[src/rtl/pushbutton_irq_servicer.sv]
// Avalon-MM master servicing a 2-bit pushbutton PIO: programs its IRQ mask, reads and
// clears edge captures, and hands captured buttons out as a valid/ready event stream.
module pushbutton_irq_servicer #(
    parameter logic [1:0]  MASK_INIT      = 2'b11,
    parameter int unsigned HOLDOFF_CYCLES = 50000,
    parameter int unsigned CNT_W          = 16
) (
    input  logic        clk,
    input  logic        reset_n,
    input  logic        irq,
    output logic [1:0]  pio_address,
    output logic        pio_chipselect,
    output logic        pio_write_n,
    output logic [31:0] pio_writedata,
    input  logic [31:0] pio_readdata,
    input  logic        mask_update,
    input  logic [1:0]  mask_value,
    output logic        evt_valid,
    output logic        evt_id,
    input  logic        evt_ready,
    output logic        busy
);

    typedef enum logic [2:0] {
        S_MASK_WR,
        S_IDLE,
        S_RD_ADDR,
        S_RD_CAP,
        S_CLEAR,
        S_DISPATCH,
        S_HOLDOFF,
        S_FLUSH
    } state_t;

    localparam logic [1:0] ADDR_MASK = 2'd2;
    localparam logic [1:0] ADDR_EDGE = 2'd3;
    localparam logic [CNT_W-1:0] HOLD_LOAD =
        (HOLDOFF_CYCLES > 0) ? CNT_W'(HOLDOFF_CYCLES - 1) : '0;

    state_t             state_q, state_d;
    logic [1:0]         mask_q, mask_d;
    logic               upd_pend_q, upd_pend_d;
    logic [1:0]         pend_q, pend_d;
    logic [1:0]         served_q, served_d;
    logic [CNT_W-1:0]   cnt_q, cnt_d;

    logic [1:0]         addr_q, addr_d;
    logic               cs_q, cs_d;
    logic               wn_q, wn_d;
    logic [1:0]         wd_q, wd_d;
    logic               evt_valid_q, evt_valid_d;
    logic               evt_id_q, evt_id_d;
    logic               busy_q, busy_d;

    logic [1:0]         cap_masked;
    logic [1:0]         accept_bit;
    logic               mask_wr_done;
    logic               unused_rd;

    assign cap_masked = pio_readdata[1:0] & mask_q;
    assign accept_bit = evt_id_q ? 2'b10 : 2'b01;
    assign unused_rd  = ^pio_readdata[31:2];

    // Bus outputs lag the state they are decoded from by one register, so MASK_WR is
    // left only once its write is actually on the bus (this also covers reset exit).
    assign mask_wr_done = cs_q && !wn_q && (addr_q == ADDR_MASK);

    // State register
    always_ff @(posedge clk or negedge reset_n) begin
        if (!reset_n) begin
            state_q     <= S_MASK_WR;
            mask_q      <= MASK_INIT;
            upd_pend_q  <= 1'b0;
            pend_q      <= 2'b00;
            served_q    <= 2'b00;
            cnt_q       <= '0;
            addr_q      <= 2'd0;
            cs_q        <= 1'b0;
            wn_q        <= 1'b1;
            wd_q        <= 2'b00;
            evt_valid_q <= 1'b0;
            evt_id_q    <= 1'b0;
            busy_q      <= 1'b1;
        end else begin
            state_q     <= state_d;
            mask_q      <= mask_d;
            upd_pend_q  <= upd_pend_d;
            pend_q      <= pend_d;
            served_q    <= served_d;
            cnt_q       <= cnt_d;
            addr_q      <= addr_d;
            cs_q        <= cs_d;
            wn_q        <= wn_d;
            wd_q        <= wd_d;
            evt_valid_q <= evt_valid_d;
            evt_id_q    <= evt_id_d;
            busy_q      <= busy_d;
        end
    end

    // Next-state and datapath
    always_comb begin
        state_d    = state_q;
        mask_d     = mask_q;
        upd_pend_d = upd_pend_q;
        pend_d     = pend_q;
        served_d   = served_q;
        cnt_d      = cnt_q;

        if (state_q == S_MASK_WR && mask_wr_done) begin
            upd_pend_d = 1'b0;
        end
        // A new request always wins, even one arriving during the mask write itself.
        if (mask_update) begin
            mask_d     = mask_value;
            upd_pend_d = 1'b1;
        end

        case (state_q)
            S_MASK_WR: begin
                if (mask_wr_done) begin
                    state_d = S_IDLE;
                end
            end
            S_IDLE: begin
                if (upd_pend_q) begin
                    state_d = S_MASK_WR;
                end else if (irq) begin
                    state_d = S_RD_ADDR;
                end
            end
            S_RD_ADDR: begin
                state_d = S_RD_CAP;
            end
            S_RD_CAP: begin
                pend_d  = cap_masked;
                state_d = (cap_masked == 2'b00) ? S_IDLE : S_CLEAR;
            end
            S_CLEAR: begin
                served_d = pend_q;
                state_d  = S_DISPATCH;
            end
            S_DISPATCH: begin
                if (evt_valid_q && evt_ready) begin
                    pend_d = pend_q & ~accept_bit;
                    if ((pend_q & ~accept_bit) == 2'b00) begin
                        if (HOLDOFF_CYCLES == 0) begin
                            state_d = S_FLUSH;
                        end else begin
                            state_d = S_HOLDOFF;
                            cnt_d   = HOLD_LOAD;
                        end
                    end
                end
            end
            S_HOLDOFF: begin
                if (cnt_q == '0) begin
                    state_d = S_FLUSH;
                end else begin
                    cnt_d = cnt_q - 1'b1;
                end
            end
            S_FLUSH: begin
                served_d = 2'b00;
                state_d  = S_IDLE;
            end
            default: begin
                state_d = S_MASK_WR;
            end
        endcase
    end

    // Output decode from the upcoming state, registered
    always_comb begin
        addr_d      = 2'd0;
        cs_d        = 1'b0;
        wn_d        = 1'b1;
        wd_d        = 2'b00;
        evt_valid_d = 1'b0;
        evt_id_d    = 1'b0;
        busy_d      = (state_d != S_IDLE);

        case (state_d)
            S_MASK_WR: begin
                addr_d = ADDR_MASK;
                cs_d   = 1'b1;
                wn_d   = 1'b0;
                wd_d   = mask_d;
            end
            S_RD_ADDR: begin
                addr_d = ADDR_EDGE;
                cs_d   = 1'b1;
            end
            S_CLEAR: begin
                addr_d = ADDR_EDGE;
                cs_d   = 1'b1;
                wn_d   = 1'b0;
                wd_d   = pend_d;
            end
            S_DISPATCH: begin
                evt_valid_d = 1'b1;
                evt_id_d    = ~pend_d[0];
            end
            S_FLUSH: begin
                addr_d = ADDR_EDGE;
                cs_d   = 1'b1;
                wn_d   = 1'b0;
                wd_d   = served_d;
            end
            default: begin
                addr_d = 2'd0;
            end
        endcase
    end

    assign pio_address    = addr_q;
    assign pio_chipselect = cs_q;
    assign pio_write_n    = wn_q;
    assign pio_writedata  = {30'b0, wd_q};
    assign evt_valid      = evt_valid_q;
    assign evt_id         = evt_id_q;
    assign busy           = busy_q;

endmodule

[config.mk]
export PLATFORM = asap7
export DESIGN_NAME = pushbutton_irq_servicer
export DESIGN_NICKNAME = d
export VERILOG_FILES = /design/src/rtl/pushbutton_irq_servicer.sv
export SDC_FILE = /design/constraint.sdc
export NUM_CORES = 1
export LEC_CHECK = 0
export BUFFER_PORTS_ARGS = -buffer_cell BUFx2_ASAP7_75t_R
export CORE_MARGIN = 2
export CORE_UTILIZATION = 30
export CORNER = WC
export CTS_BUF_LIST = BUFx2_ASAP7_75t_R
export CTS_CLUSTER_DIAMETER = 40
export DETAILED_ROUTE_END_ITERATION = 8
export GPL_TIMING_DRIVEN = 0
export PLACE_DENSITY_LB_ADDON = 0.12
export SETUP_SLACK_MARGIN = 20.0
export SKIP_LAST_GASP = 1
export SLEW_MARGIN = 0
export SYNTH_ARGS = -nofsm -noshare
export SYNTH_HDL_FRONTEND = slang
export SYNTH_SLANG_ARGS = --single-unit
[constraint.sdc]
# times in ps, capacitances in fF
create_clock -name clk -period 1048 [get_ports clk]
set_clock_uncertainty 15 [all_clocks]
set_input_delay 104.8 -clock clk [delete_from_list [all_inputs] [get_ports clk]]
set_output_delay 104.8 -clock clk [all_outputs]
set_load 10 [all_outputs]
==> results.md, run 1 <==
- Status: completed
- Total grt overflow: 0
- Cell Area, Synth: 29.8 um^2
- Post-DRT Antenna Nets: 0
- Slowest stage cell, crit path: DFFASRHQNx1
- Most frequent cell after synthesis: BUFx2
- Ys flop type: DFFASRHQNx1
- Port Buffers: 17
- Final worst slack: 547 ps
- Hold Fails Final Rpt: 0
- F_max: 2.00 GHz
- VDD IR max: 0.00120 V
- 1st-iter DRT viols: 34
- Starting density of the core: 0.310
- Max-slew violation count: 0
- Clock Latency Late Sink: 78 ps
- PostCTS Resize Cnt: 0
- Synth Area per Inst: 0.134 um^2
- Tot GR Track Use: 0.0377
- CP Max Fanout: 10
- Worst Hold Path EP: upd_pend_q
- M3 WL: 266 um
- GP Congestion: 0.531
- Post-route DRC: 0
- M4 routed WL: 44 um
- Die ar.: 195 um^2
- Total CTS buffers: 5
- Slowest cell delay on critical path: 118 ps
- Number of buffers and inverters on the critical path: 1
- Lkg Pwr: 0.384 uW
- Setup_tns: 0 ps
- Async set-reset flop share out of synthesis: 1.00
- TritonCTS clock tree: done
- Worst-Margin Slew: 242 ps
- Setup Buffers After CTS: 0
- Nets@finish: 347
- Yosys warnings: 1
- Min-delay src: mask_update
- CP startpoint kind: flop
- Worst-path clk slew: 53 ps
- Overall power: 147 uW
- Core area: 96.1 um^2
- Main combinational cell family by area after synthesis: simple AND/OR/NAND/NOR gates
- R2R depth: 6
- Vias in the first global route: 1846
- P&R area growth vs syn: 22.2%
- Min Hold Slack: 40.4 ps
- Post-Synthesis Cells: 222
- Drt first pass iters: 2
- Fraction of layout cells with a size suffix above 1: 0.324
- First-pass GRT wire length: 949 um
- Tmin final: 501 ps
- Die width: 14.0 um
- R2R setup slack: 547 ps
- Worst hold-check path type: in -> reg
- Compound-Gate Fraction of Synth Area: 0.132
- Kind of critical path: reg -> reg
- Fill cell count: 517
- Reg-to-Reg End: cnt_q[12]
- Commonest cells in the netlist: BUFx2, DFFASRHQNx1, INVx1
- I/O Pins: 78
- Critical path data arrival time: 536 ps
- Post-synthesis simple-gate area fraction: 0.242
- Distinct cell type count after synthesis: 34
- Post-layout util: 0.379
- Number of max-cap violations: 0
- Yosys reg bits: 34
- DP HPWL: 470 um
- RR Startpoint: state_q[2]
- Clock Tree Buf Depth: 2
- Post-synthesis sequential area ratio: 0.433
- Height of the die: 14.0 um
- Post-synthesis adder-cell area fraction: 0
- Pwr dens: 4040 nW/um^2
- WP data required: 1083 ps
- Period utilization: 0.478
- Hold buffer count at cts: 0
- Largest net degree at the start of global routing: 35
- Register Area: 12.9 um^2
- Slew margin rel.: 0.243
- Routed len/inst: 1.57 um
- WL final: 600 um
- Critical Path, Cell by Cell: BUFx6f > OR3x1 > OA31x2 > OR4x2 > XOR2x2 > AND2x4
- Area of the multi-input gates: 12.4 um^2
- Xor/xnor share of the synthesized area: 0.0406
- N_diodes: 0
- RSZ-0062 raised after global routing: false
- Routed M2 length: 261 um
- Area leader, netlist: DFFASRHQNx1
- Final setup viols: 0
- Via/cell ratio: 5.21
- Root Driver: BUFx2
- Hold Crit Depth: 2
- Crit. End Element: flop
- Area contributors post-synth: DFFASRHQNx1, BUFx2, NAND2x1
- Via count: 1986
- Delay-heaviest family, CP: simple AND/OR/NAND/NOR gates
- CTS Sinks: 34
- Area share of the largest cell type after synthesis: 0.433
- H-tree depth: 2
- Placement Setup Slack: 558 ps
- # rows: 36
## flip-flops by register name (all words and copies together), names as in the netlist, 2 cells and up
| register | cells |
|---|---|
| cnt_q | 16 |
| mask_q | 2 |
| served_q | 2 |
| pend_q | 2 |
| pio_address | 2 |
| state_q | 3 |
| wd_q | 2 |
## cells by family (layout without fill, tap and decap cells)
kind of cell              Yosys count  count (layout)
DFF                                34              34
buffers and inverters              71              96
and+or+nand+nor                    74              74
AOI/OAI and AO/OA                  34              34
xor gates and xnor gates            7               7
other                               2              64
## per-layer routing
metal / global-route usage / part of all wire
M7: 0 / 0
M6: 0 / 0
M5: 0.0149 / 0.047
M4: 0.0129 / 0.073
M3: 0.0689 / 0.44
M2: 0.0877 / 0.44
## cell type report
cell class	instances	area share
Sequential cell	34	0.354
Inverter	33	0.0401
Tie cell	64	0.0769
Clock buffer	6	0.0120
Clock inverter	2	0.00321
Timing Repair Buffer	17	0.0341
Tap cell	72	0.0577
Multi-Input combinational cell	115	0.340
Buffer	38	0.0821
## cell usage in the layout, fill, tap and decap left out, types with 6 or more instances in the layout
master       synthesis  final
DFFASRHQNx1         34     34
XNOR2x1              6      6
BUFx2               35     58
TIEHIx1              1     34
AO21x1               8      8
AND3x1               6      6
NAND2x1             22     22
NOR2x1               7      7
TIELOx1              1     30
OR3x1                6      6
AOI21x1              6      6
OR4x2                8      8
INVx1               32     32
AND2x2               6      6
## worst max path at each step
stage / start / end / slack [ps] / depth (start not counted)
2_1_floorplan: evt_id / cnt_q[12] / 550 / 6
3_3_place_gp: state_q[1] / wd_q[1] / 555 / 6
3_5_place_dp: state_q[1] / wd_q[1] / 558 / 6
4_1_cts: state_q[2] / cnt_q[12] / 547 / 6
5_1_grt: state_q[2] / cnt_q[12] / 539 / 6
6_report: state_q[2] / cnt_q[12] / 547 / 6
## worst register-to-register path, delay by kind of cell, from the launching register on
family / cells / stage delay, ps
AND/OR/NAND/NOR: 3 / 167
flip-flops: 1 / 118
AO/OA/AOI/OAI: 1 / 73
XOR/XNOR: 1 / 55
buffers and inverters: 1 / 45
## per-stage QoR
step	area [um^2]	cells
5_1_grt	36.4	381
4_1_cts	36.4	381
3_3_place_gp	35.8	373
3_5_place_dp	35.8	373
2_1_floorplan	32.5	284
6_report	36.4	381
## power by group
part           internal, uW  switching (uW)  leakage, uW
combinational          30.7            49.0        0.295
sequential             43.5            8.35       0.0817
clock                  4.94            10.2      0.00707
(Power assumes the default switching activity.)
==> inputs of run 2 (changes only) <==
--- a/config.mk
+++ b/config.mk
@@ -5,6 +5,7 @@
 export SDC_FILE = /design/constraint.sdc
 export NUM_CORES = 1
 export LEC_CHECK = 0
+export ABC_AREA = 1
 export BUFFER_PORTS_ARGS = -buffer_cell BUFx2_ASAP7_75t_R
 export CORE_MARGIN = 2
 export CORE_UTILIZATION = 30
==> constraint.sdc (replaced) <==
# times in ps, capacitances in fF
create_clock -name clk -period 475 [get_ports clk]
set_clock_uncertainty 15 [all_clocks]
set_input_delay 47.5 -clock clk [delete_from_list [all_inputs] [get_ports clk]]
set_output_delay 47.5 -clock clk [all_outputs]
set_load 10 [all_outputs]
==> results.md, run 2 <==
- Status: completed (unchanged)
- Crit. End Element: flop (unchanged)
- First-pass GRT wire length: 1040 um (was 949 um)
- DP HPWL: 499 um (was 470 um)
- Biggest register: cnt_q (unchanged)
- Die ar.: 213 um^2 (was 195 um^2)
- Post-synthesis sequential area ratio: 0.382 (was 0.433)
- 1st-iter DRT viols: 24 (was 34)
- Ys flop type: DFFASRHQNx1 (unchanged)
- Core area: 108 um^2 (was 96.1 um^2)
- VDD IR max: 0.00463 V (was 0.00120 V)
- Cell Area, Synth: 33.7 um^2 (was 29.8 um^2)
- Max reg flops: 16 (unchanged)
- Port Buffers: 17 (unchanged)
- Critical Path, Cell by Cell: NAND2x1 > NOR2x2 > NAND3x2 > NOR3x2 > NOR2x2 > BUFx2 > BUFx2 > OA21x2 > AO21x1 (was BUFx6f > OR3x1 > OA31x2 > OR4x2 > XOR2x2 > AND2x4)
- Kind of critical path: reg -> reg (unchanged)
- Worst Hold Path EP: pend_q[1] (was upd_pend_q)
- Synth Area per Inst: 0.129 um^2 (was 0.134 um^2)
- Critical path data arrival time: 491 ps (was 536 ps)
- Overall power: 385 uW (was 147 uW)
- Area leader, netlist: DFFASRHQNx1 (unchanged)
- Vias in the first global route: 2166 (was 1846)
- I/O Pins: 78 (unchanged)
- Total grt overflow: 0 (unchanged)
- Post-Synthesis Cells: 262 (was 222)
- WL final: 663 um (was 600 um)
- Via count: 2355 (was 1986)
- F_max: 2.21 GHz (was 2.00 GHz)
- WP data required: 514 ps (was 1083 ps)
- Most frequent cell after synthesis: INVx1 (was BUFx2)
- Async set-reset flop share out of synthesis: 1.00 (unchanged)
- Final cell count without fillers: 467 (was 381)
- R2R depth: 9 (was 6)
- Pwr dens: 8720 nW/um^2 (was 4040 nW/um^2)
- Drt first pass iters: 2 (unchanged)
- Commonest cells in the netlist: INVx1, BUFx2, DFFASRHQNx1 (was BUFx2, DFFASRHQNx1, INVx1)
- Regs by FF count: cnt_q: 16 flops, state_q: 3 flops (unchanged)
- TritonCTS clock tree: done (unchanged)
- H-tree depth: 2 (unchanged)
- Worst-Margin Slew: 241 ps (was 242 ps)
- Lkg Pwr: 0.508 uW (was 0.384 uW)
- CTS Sinks: 34 (unchanged)
- Final setup viols: 0 (unchanged)
- Worst hold-check path type: in -> reg (unchanged)
- Hold Fails Final Rpt: 0 (unchanged)
- Most common cell after layout, fill and taps aside: BUFx2 (unchanged)
- RSZ-0062 raised after global routing: true (was false)
- Hold Crit Depth: 4 (was 2)
- R2R setup slack: 23 ps (was 547 ps)
- M3 WL: 337 um (was 266 um)
- Worst-path clk slew: 57 ps (was 53 ps)
- Crit path from: cnt_q[4] (was state_q[2])
- Period utilization: 0.952 (was 0.478)
- # rows: 38 (was 36)
- Min-delay src: pio_readdata[1] (was mask_update)
- Clock Latency Late Sink: 81 ps (was 78 ps)
- Reg-to-Reg End: cnt_q[6] (was cnt_q[12])
- Slowest stage cell, crit path: DFFASRHQNx1 (unchanged)
- P&R area growth vs syn: 30.9% (was 22.2%)
- RR Startpoint: cnt_q[4] (was state_q[2])
- Slowest cell delay on critical path: 112 ps (was 118 ps)
- Starting density of the core: 0.312 (was 0.310)
- Post-DRT Antenna Nets: 0 (unchanged)
- Via/cell ratio: 5.04 (was 5.21)
- Clock Tree Buf Depth: 2 (unchanged)
- Number of max-cap violations: 0 (unchanged)
- Yosys warnings: 1 (unchanged)
- Slew margin rel.: 0.246 (was 0.243)
- Number of buffers and inverters on the critical path: 2 (was 1)
- Commonest non-fill, non-tap cells in the layout: BUFx2, INVx1, DFFASRHQNx1, TIEHIx1, TIELOx1 (was BUFx2, DFFASRHQNx1, TIEHIx1)
- Root Driver: BUFx2 (unchanged)
- Total CTS buffers: 5 (unchanged)
- Height of the die: 14.6 um (was 14.0 um)
- Post-route cell area: 44.2 um^2 (was 36.4 um^2)
- Routed M2 length: 268 um (was 261 um)
- Tot GR Track Use: 0.0373 (was 0.0377)
- WP depth: 9 (was 6)
- Delay-heaviest family, CP: simple AND/OR/NAND/NOR gates (unchanged)
- CP Max Fanout: 4 (was 10)
- Yosys reg bits: 34 (unchanged)
- Post-route DRC: 0 (unchanged)
- Area contributors post-synth: DFFASRHQNx1, BUFx2, NAND2x1 (unchanged)
- Tmin final: 452 ps (was 501 ps)
- Die width: 14.6 um (was 14.0 um)
- Distinct cell type count after synthesis: 33 (was 34)
- Largest net degree at the start of global routing: 35 (unchanged)
- Nets@finish: 429 (was 347)
- Placement Setup Slack: -35.0 ps (was 558 ps)
- Routed len/inst: 1.42 um (was 1.57 um)
- Post-Place Cell Area: 40.0 um^2 (was 35.8 um^2)
- Placed cells: 417 (was 373)
- M4 routed WL: 32 um (was 44 um)
- Fraction of layout cells with a size suffix above 1: 0.396 (was 0.324)
- Area share of the largest cell type after synthesis: 0.382 (was 0.433)
- Max-slew violation count: 0 (unchanged)
- CP startpoint kind: flop (unchanged)
- Post-layout util: 0.409 (was 0.379)
- GP Congestion: 0.505 (was 0.531)
- Final worst slack: 22.7 ps (was 547 ps)
- N_diodes: 0 (unchanged)
[run 2: cell count changes in the layout (fill, tap and decap cells not counted), sizes merged, moves of 4 or more]
| cell | change |
|---|---|
| NAND2 | +6 |
| OR4 | -7 |
| NOR3 | +5 |
| NAND3 | +4 |
| XNOR2 | -5 |
| INV | +11 |
| AND4 | -6 |
| BUF | +41 |
| OAI21 | +12 |
| NOR2 | +16 |
| AO21 | +11 |
| AOI21 | +4 |
[run 2: report_power, final]
group	leakage [uW]	switching, uW	internal (uW)	total (uW)
combinational	0.422	141	100	241
clock	0.00754	24.2	10.2	34.4
sequential	0.0781	15.8	93.4	109
[run 2: worst max-delay path by stage]
stage	slack, ps	to
detailed placement	-35	cnt_q[4]
global route	8	cnt_q[8]
global placement	-34	cnt_q[4]
CTS	20	wd_q[0]
floorplan	7	cnt_q[4]
finish	23	cnt_q[6]
[run 2: through the flow]
| stage | setup TNS (ps) | hold WS (ps) |
|---|---|---|
| global placement | -360 | 69.2 |
| finish | 0 | 7.79 |
| detailed placement | -347 | 68.7 |
| global route | 0 | 3.20 |
| CTS | 0 | 2.52 |
| floorplan | 0 | -10.3 |
[run 2: worst min-delay path: cells and delay by family]
kind	cells	cell delay, ps
and+or+nand+nor	2	53
buffers and inverters	1	24
AOI/OAI and AO/OA	1	12
[run 2: cell families after synthesis]
logic type / synth area share
simple gates: 0.274
buf+inv: 0.151
compound gates: 0.176
flops: 0.382
xor+xnor: 0.0147
other cells: 0.00259
[run 2: timing repair]
| item | CTS | global route |
|---|---|---|
| setup buffers | 19 | 14 |
| hold buffers | 6 | 1 |
| gates resized for setup | 3 | 5 |
| hold endpoints to repair | 30 | 1 |
| pin swaps | 7 | 11 |
| endpoints found under the setup margin | 22 | 18 |
| cloned | 1 | 1 |
[run 2: area by class of cell]
type	count	area (um^2)
plain buffers	38	3.12
clock buffers	5	0.365
clock inverters	3	0.204
fillers	581	63.9
inverters	43	2.04
multi-input cells	145	16.0
flip-flops and latches	34	12.9
well taps	76	2.22
tie cells	64	2.80
repair buffers	59	4.58
[run 2: per-layer routing]
| metal | up-vias | global-route usage | share of wire |
|---|---|---|---|
| M5 | 0 | 0.00985 | 0.036 |
| M2 | 1265 | 0.0794 | 0.40 |
| M4 | 34 | 0.0128 | 0.048 |
| M7 | - | 0 | 0 |
| M3 | 82 | 0.0784 | 0.51 |
| M6 | 0 | 0 | 0 |
| M1 | 974 | - | - |
